**config.mk**
```make
export PLATFORM = ihp-sg13g2
export DESIGN_NAME = prim_sel_encoder
export DESIGN_NICKNAME = d
export VERILOG_FILES = /design/src/rtl/prim_sel_encoder.sv
export SDC_FILE = /design/constraint.sdc
export NUM_CORES = 2
export LEC_CHECK = 0
export BUFFER_PORTS_ARGS = -buffer_cell sg13g2_buf_2
export CAP_MARGIN = 20
export CORE_MARGIN = 24
export CORE_UTILIZATION = 62
export CTS_BUF_LIST = sg13g2_buf_16
export CTS_CLUSTER_DIAMETER = 30
export DETAILED_ROUTE_END_ITERATION = 7
export PLACE_DENSITY = 0.88
export REMOVE_ABC_BUFFERS = 1
export SLEW_MARGIN = 5
export SYNTH_ARGS = -nofsm -noshare
export SYNTH_HDL_FRONTEND = slang
export SYNTH_SLANG_ARGS = --single-unit
```
**constraint.sdc**
```tcl
create_clock -name clk -period 1.7 [get_ports clk]
set_input_delay 0.255 -clock clk [delete_from_list [all_inputs] [get_ports clk]]
set_output_delay 0.255 -clock clk [all_outputs]
set_load 0.05 [all_outputs]
```
**src/rtl/prim_sel_encoder.sv**
```systemverilog
// Control-word to one-hot select encoder: programmable codebook match, then a
// lowest-index priority encode, in a 2-stage valid/ready pipeline. Optional
// hit/miss statistics counters are enabled with `define PRIM_SEL_STATS_EN.
module prim_sel_encoder #(
  parameter int unsigned N_SEL  = 19,
  parameter int unsigned W_PRIM = 32,
  parameter int unsigned IDX_W  = 5
) (
  input  logic              clk,
  input  logic              rst,
  input  logic              cb_wr_en,
  input  logic [IDX_W-1:0]  cb_wr_idx,
  input  logic [W_PRIM-1:0] cb_wr_data,
  input  logic              cb_clr,
  input  logic              in_valid,
  output logic              in_ready,
  input  logic [W_PRIM-1:0] in_word,
  output logic              out_valid,
  input  logic              out_ready,
  output logic [N_SEL-1:0]  out_sel,
  output logic [IDX_W-1:0]  out_idx,
  output logic              out_hit,
  output logic              out_multi,
  output logic [15:0]       hit_cnt,
  output logic [15:0]       miss_cnt
);

  logic [W_PRIM-1:0] cb_data_q [N_SEL];
  logic [W_PRIM-1:0] cb_data_d [N_SEL];
  logic [N_SEL-1:0]  cb_vld_q, cb_vld_d;

  logic              s1_full_q, s1_full_d;
  logic [N_SEL-1:0]  s1_match_q, s1_match_d;
  logic              s2_full_q, s2_full_d;
  logic [N_SEL-1:0]  s2_sel_q, s2_sel_d;
  logic [IDX_W-1:0]  s2_idx_q, s2_idx_d;
  logic              s2_hit_q, s2_hit_d;
  logic              s2_multi_q, s2_multi_d;

  logic              s2_adv_c;
  logic              accept_c;
  logic [N_SEL-1:0]  match_c;
  logic [N_SEL-1:0]  enc_sel_c;
  logic [IDX_W-1:0]  enc_idx_c;
  logic              enc_hit_c;
  logic              enc_multi_c;

  assign s2_adv_c  = !s2_full_q || out_ready;
  assign in_ready  = !s1_full_q || s2_adv_c;
  assign accept_c  = in_valid && in_ready;

  // Codebook update: clear dominates a simultaneous write; out-of-range writes drop.
  always_comb begin
    cb_data_d = cb_data_q;
    cb_vld_d  = cb_vld_q;
    if (cb_clr) begin
      cb_vld_d = '0;
    end else if (cb_wr_en && (cb_wr_idx < IDX_W'(N_SEL))) begin
      cb_data_d[cb_wr_idx] = cb_wr_data;
      cb_vld_d[cb_wr_idx]  = 1'b1;
    end
  end

  // Match against the current (pre-update) codebook contents.
  always_comb begin
    match_c = '0;
    for (int i = 0; i < N_SEL; i++) begin
      match_c[i] = cb_vld_q[i] && (cb_data_q[i] == in_word);
    end
  end

  // Lowest-index priority encode; a second match flags multi.
  always_comb begin
    enc_sel_c   = '0;
    enc_idx_c   = '0;
    enc_hit_c   = 1'b0;
    enc_multi_c = 1'b0;
    for (int i = 0; i < N_SEL; i++) begin
      if (s1_match_q[i]) begin
        if (enc_hit_c) begin
          enc_multi_c = 1'b1;
        end else begin
          enc_sel_c[i] = 1'b1;
          enc_idx_c    = IDX_W'(i);
        end
        enc_hit_c = 1'b1;
      end
    end
  end

  always_comb begin
    s1_full_d  = s1_full_q;
    s1_match_d = s1_match_q;
    s2_full_d  = s2_full_q;
    s2_sel_d   = s2_sel_q;
    s2_idx_d   = s2_idx_q;
    s2_hit_d   = s2_hit_q;
    s2_multi_d = s2_multi_q;
    if (s2_adv_c) begin
      s2_full_d = s1_full_q;
      if (s1_full_q) begin
        s2_sel_d   = enc_sel_c;
        s2_idx_d   = enc_idx_c;
        s2_hit_d   = enc_hit_c;
        s2_multi_d = enc_multi_c;
      end
      s1_full_d = 1'b0;
    end
    if (accept_c) begin
      s1_full_d  = 1'b1;
      s1_match_d = match_c;
    end
  end

  always_ff @(posedge clk) begin
    if (rst) begin
      for (int i = 0; i < N_SEL; i++) cb_data_q[i] <= '0;
      cb_vld_q   <= '0;
      s1_full_q  <= 1'b0;
      s1_match_q <= '0;
      s2_full_q  <= 1'b0;
      s2_sel_q   <= '0;
      s2_idx_q   <= '0;
      s2_hit_q   <= 1'b0;
      s2_multi_q <= 1'b0;
    end else begin
      for (int i = 0; i < N_SEL; i++) cb_data_q[i] <= cb_data_d[i];
      cb_vld_q   <= cb_vld_d;
      s1_full_q  <= s1_full_d;
      s1_match_q <= s1_match_d;
      s2_full_q  <= s2_full_d;
      s2_sel_q   <= s2_sel_d;
      s2_idx_q   <= s2_idx_d;
      s2_hit_q   <= s2_hit_d;
      s2_multi_q <= s2_multi_d;
    end
  end

  assign out_valid = s2_full_q;
  assign out_sel   = s2_sel_q;
  assign out_idx   = s2_idx_q;
  assign out_hit   = s2_hit_q;
  assign out_multi = s2_multi_q;

`ifdef PRIM_SEL_STATS_EN
  logic [15:0] hit_cnt_q, hit_cnt_d;
  logic [15:0] miss_cnt_q, miss_cnt_d;

  // Saturating per-handshake hit/miss counters; untouched by codebook clear.
  always_comb begin
    hit_cnt_d  = hit_cnt_q;
    miss_cnt_d = miss_cnt_q;
    if (s2_full_q && out_ready) begin
      if (s2_hit_q) begin
        if (hit_cnt_q != 16'hFFFF) hit_cnt_d = hit_cnt_q + 16'd1;
      end else begin
        if (miss_cnt_q != 16'hFFFF) miss_cnt_d = miss_cnt_q + 16'd1;
      end
    end
  end

  always_ff @(posedge clk) begin
    if (rst) begin
      hit_cnt_q  <= '0;
      miss_cnt_q <= '0;
    end else begin
      hit_cnt_q  <= hit_cnt_d;
      miss_cnt_q <= miss_cnt_d;
    end
  end

  assign hit_cnt  = hit_cnt_q;
  assign miss_cnt = miss_cnt_q;
`else
  assign hit_cnt  = '0;
  assign miss_cnt = '0;
`endif

endmodule

```
# After elaboration in Yosys (flattened, before gate mapping)
# Cells that the tools add are included.
# Widths: inputs -> output; s select.
# totals
reg_bits	674
in_bits	75
out_inout_bits	60
word_cells	219
# classes
n_lt_le_gt_ge	5
eq_ne	19
mux	134
bitwise_logic	3
n_reduce_logical	31
# ops
cell	n
$bwmux 608	1
$eq 32x32->1	19
$mux 5	34
$demux 32 s5	1
$mux 1	96
$mux 32	1
$logic_and 1x1->1	23
$or 19x19->19	1
$ge 6x6->1 const B	1
$lt 5x6->1 const B	1
$lt 6x1->1 const B	1
$not 5->6	1
$demux 1 s5	1
$ge 5x1->1 const B	1
$lt 5x5->1 const B	1
$reduce_and 2->1	2
$logic_not 1->1	2
$logic_or 1x1->1	2
$reduce_bool 2->1	1
$reduce_or 2->1	1
$not 1->1	1

# Logic depth before layout (Yosys ltp)
# depth
depth_word	37
mapped_depth	11
mapped_depth_nobuf	6

# Worst setup path after synthesis
# No wires, ideal clock.
# synth_path
path_kind	input to register
start	input cb_wr_idx[3]
end	register cb_data_q[543] (netlist bit)
setup_ns	0.126
arrival_time_ns	1.213
path_slack_ns	0.361
cell_stages	11
cell_sequence	buf_8 > o21ai_1 > and4_1 > buf_8 > nor2b_2 > buf_8 > and2_1 > buf_8 > buf_8 > nand2_1 > a21oi_1
# synth_between
elab_chain_len	6
# synth_lines
element	line	rtl
start: declaration	12	input logic [IDX_W-1:0] cb_wr_idx,
$not 5->6 (implied by the code)	59	cb_data_d[cb_wr_idx] = cb_wr_data;
$ge 6x6->1 (implied by the code) / $lt 6x1->1 (equally long branches)	59	
$logic_and 1x1->1 (implied by the code)	59	
$mux 32 (implied by the code)	59	
$demux 32 s5	59	
$bwmux 608	59	
end: declaration	28	logic [W_PRIM-1:0] cb_data_q [N_SEL];
# Parallel ways exist; a longest one is shown, timed or not.
# A chain may end at the register's enable or synchronous reset.

# Final worst setup path
# layout_path
start	register cb_data_q[168] (netlist bit)
end	register s1_match_q[13]
# layout_between
elab_chain_len	2
# layout_lines
element	line	rtl
$eq 32x32->1	68	match_c[i] = cb_vld_q[i] && (cb_data_q[i] == in_word);
$logic_and 1x1->1	68	
end signal: assignment	130	s1_match_q <= s1_match_d;
end: declaration	33	logic [N_SEL-1:0] s1_match_q, s1_match_d;
# No other way between the ends.

==> results <==
- The average instance in the mapped netlist occupies roughly 16 um^2.
- The setup slack of the critical path after layout is -0.0588 ns.
- The flow inserted 0 tap cells.
- The CTS tree is built.
- The relative area change from synthesis to final layout is 29.0%.
- The width of the die is 374 um.
- The most used flip-flop cell after synthesis is dfrbpq_1.
- The total wire length is 247000 um.
- After legalization and detailed placement, the total HPWL measured 142000 um.
- For hold timing, the worst endpoint is cb_data_q[215].
- The worst slack at placement is -0.181 ns.
- The clock passes through at most 4 buffers.
- Once the floorplan was initialized, standard cells occupied between 60 and 70% of the core.
- On the critical path the largest part of the delay comes from simple AND/OR/NAND/NOR gates.
- The die outline area is 0.140 mm^2.
- The CTS clock-pin slew for the worst setup and hold paths is 0.02 ns.
- The final reports fail on fanout limit, setup timing.
- Counting cells, the worst reg-to-reg path comes to 8.
- The synthesized design contains 674 register bits.
- The setup slack of the most critical reg-to-reg path is -0.06 ns.
- Counting every instance in the synthesized netlist gives 4063.
- The kind of start point of the critical path is a flop.
- The total of endpoints with negative setup slack in the final report is 2.
- The worst hold path belongs to the class input pin to flop.
- The cell with the largest stage delay on the worst path is nand4_1.
- Counting the buffers created by CTS gives between 200 and 250.
- The start-to-end type of the worst setup path is flop to flop.
- The number of global-route vias before repair was 37100.
- The final RePlAce weighted congestion is 0.561.
- The share of the core filled with cells is between 80% and 90%.
- The endpoint identified for the worst register-to-register timing path is s1_match_q[13].
- The detailed router placed 40200 vias in this run.
- The number of top-level pins is 135.
- Cells with a size suffix above 1 make up approximately an eighth of the layout.
- The sum of buffers and inverters on the critical path is 2.
- For this run, the slowest stage of the critical path takes 0.28 ns.
- The count of standard-cell rows is 85.
- The worst register-to-register path begins at cb_data_q[168].
- Along the worst path, the maximum fanout reaches 2.
- STA classifies the critical path endpoint as a flop.
- The netlist uses 36 different library cells.
- The worst path arrival time is 2.05 ns.
- Across every metal layer, demand over resource in global routing totals about 22%.
- In this run the tool buffered the top-level ports with 102 buffer cells.
- Max-cap violations in this run came to 0.
- The cell area after synthesis is 0.0660 mm^2.
- After detailed placement, the total cell area comes to 0.0730 mm^2.
- Entering global routing, the biggest net connects 17 pins.
- The total area inside the core boundary comes to 0.105 mm^2.
- The hold path startpoint is cb_wr_data[23].
- The headroom to the max-slew limit is 82.2%.
- After detailed routing, the number of vias per cell comes to approximately 7.4.
- The number of H-tree levels is 5.
- The worst path uses 103% of the clock period.
- The routed length per instance is 45.5 um.
- The maximum achievable frequency is between 500 and 600 MHz.
- The first global-routing pass estimated 337000 um of wire.
- The amount of wire on Metal4 after detailed routing is 58100 um.
- The required time of the critical path is 1.99 ns.
- In this run the clock root is driven by a buf_16.
- For this block, the initial DRC count from the detailed router was between 5000 and 6000.
- Traced cell by cell, the critical path runs through xnor2_1 -> nand4_1 -> nor4_2 -> buf_2 -> nand4_1 -> nor4_1 -> buf_2 -> a21o_1.
- The detailed router put a total of ~91000 um of wire on Metal2.
- The number of failing hold endpoints at the final stage came to 0.
- Setup repair after global routing could not meet its margin everywhere.
- The worst IR drop on VDD is 23.3 mV.
- The worst hold path was traced through 3 stages.
- The amount of wire on Metal3 after detailed routing is 92100 um.
- For the final database, setup skew stands at 0.0149 ns.
- The finished cells cover about 0.085 mm^2.
- For this run, design rule violations remaining after detail routing come to 0.
- After layout, the minimum clock period comes to 1.76 ns.
- After synthesis, the cell types taking the most area are dfrbpq_1, nand2_1, xnor2_1.
- By count the netlist is led by nand2_1, dfrbpq_1, a21oi_1.
- The proportion of synthesized chip area in sequential cells is roughly 50%.
- The run finished, with violations left.
- The later-pin clock latency in the skew report is 0.42 ns.
- The cell area power density is 632 mW/mm^2.
- The actual slew at the worst max-slew pin is 0.446 ns.
- In this run the static leakage power is 2060 nW.
- For this run, the number of Yosys warnings is 1.
- The net count of the finished layout is 5360.
- The final count of pins violating max slew was 0.
- The number of clock sinks seen by CTS is 674.
- The antenna diode instance count is 0.
- The chip height is 374 um.
- The number of max-fanout violations in the final report is 1.
- In the post-synthesis netlist, the cell with the most instances is nand2_1.
- In this run the remaining antenna-violating nets after routing total 0.
- The portion of synthesized cell area occupied by the leading cell type is between 50% and 60%.
- For this run the aggregate overflow at the end of global routing stands at 0.
- The synthesized design spends more area on one cell type than any other, namely dfrbpq_1.
- The number of antenna violations at the first check in global routing came to 0.
- The pre-antenna-repair detailed-routing pass consisted of 6 iterations.
[through the flow]
step                      hold WS (ns)  power, mW  TNS [ns]  cells
final                           0.0735       53.8   -0.0662   5430
after global routing            0.0158       54.2    -0.127   5430
after global placement           0.271       23.7    -0.654   5052
after detailed placement         0.280       23.7     -1.13   5052
after CTS                      0.00818       53.0         0   5430
after floorplan                  0.262       22.4         0   4331
[cells in the final DEF, fill, tap and decap left out, types with 20 or more instances in the layout]
master	synthesis	final
a21oi_1	660	660
and2_1	24	24
buf_1	155	386
buf_16	0	243
buf_2	141	241
buf_4	95	53
buf_8	45	39
dfrbpq_1	674	672
inv_1	26	70
inv_2	0	40
inv_4	0	51
nand2_1	1262	1262
nand4_1	137	137
nor2_1	52	51
nor3_1	20	20
nor4_1	71	66
tiehi	1	674
tielo	1	32
xnor2_1	443	443
xor2_1	153	153
[report_power, final]
group / internal [mW] / switching (mW)
combinational: 0.577 / 1.75
clock: 21.0 / 8.81
sequential: 21.6 / 0.0347
total: 43.2 / 10.6
[how the worst max path moves through the flow]
stage | slack [ns] | end | depth (start not counted) | start
floorplan | 0.04 | s1_match_q[0] | 3 | out_valid
global placement | -0.17 | s1_match_q[1] | 9 | in_word[29]
detailed placement | -0.18 | s1_match_q[1] | 9 | in_word[17]
CTS | 0.002 | s1_match_q[1] | 8 | cb_data_q[563]
global route | -0.13 | s1_match_q[13] | 8 | cb_data_q[168]
finish | -0.06 | s1_match_q[13] | 8 | cb_data_q[168]
[flip-flops by register name, indices dropped and copies added, names as in the netlist]
| register | cells |
|---|---|
| cb_data_q | 608 |
| cb_vld_q | 19 |
| out_sel | 19 |
| s1_match_q | 19 |
| out_idx | 5 |
| out_hit | 1 |
| out_multi | 1 |
| out_valid | 1 |
| s1_full_q | 1 |
[layer usage]
metal	up-vias	share of wire (%)	GRT usage, %
Metal1	15700	-	-
Metal2	18300	37	48.6
Metal3	5543	37	30.1
Metal4	719	23	12.1
Metal5	-	2.2	0.654
[layout make-up]
cell class	count	area (um^2)
fill	3086	19600
tie	706	5120
timing repair buffer	723	6800
clock inverter	135	1090
clock buffer	241	10900
multi-input combinational	2925	28000
inverter	26	142
sequential	674	33000
[timing repair]
item / in CTS / in global routing
endpoints found under the hold margin: 2 / 0
endpoints found under the setup margin: 2 / 6
resized for setup: 2 / 6
cloned: 0 / 0
setup buffers: 0 / 0
hold buffers: 2 / 0
pin swaps: 8 / 4
[cells by family (layout without fill, tap and decap cells)]
logic type,count (synthesis),in the layout,share of synthesized area (%)
AO/OA/AOI/OAI,707,707,9.86
XOR/XNOR,596,596,13.1
buffers and inverters,462,1125,7.55
flip-flops,674,674,50.0
multiplexers,1,1,0.0275
other,2,706,0.0220
AND/OR/NAND/NOR,1621,1621,19.4
[worst reg2reg max path: cells and delay by family, from the launching register on]
kind	cells	stage delay [ns]
AND/OR/NAND/NOR	4	0.86
AO/OA/AOI/OAI	1	0.07
XOR/XNOR	1	0.25
buffers and inverters	2	0.27
flip-flops	1	0.21
Note: power is estimated with default switching activity, not from simulation.
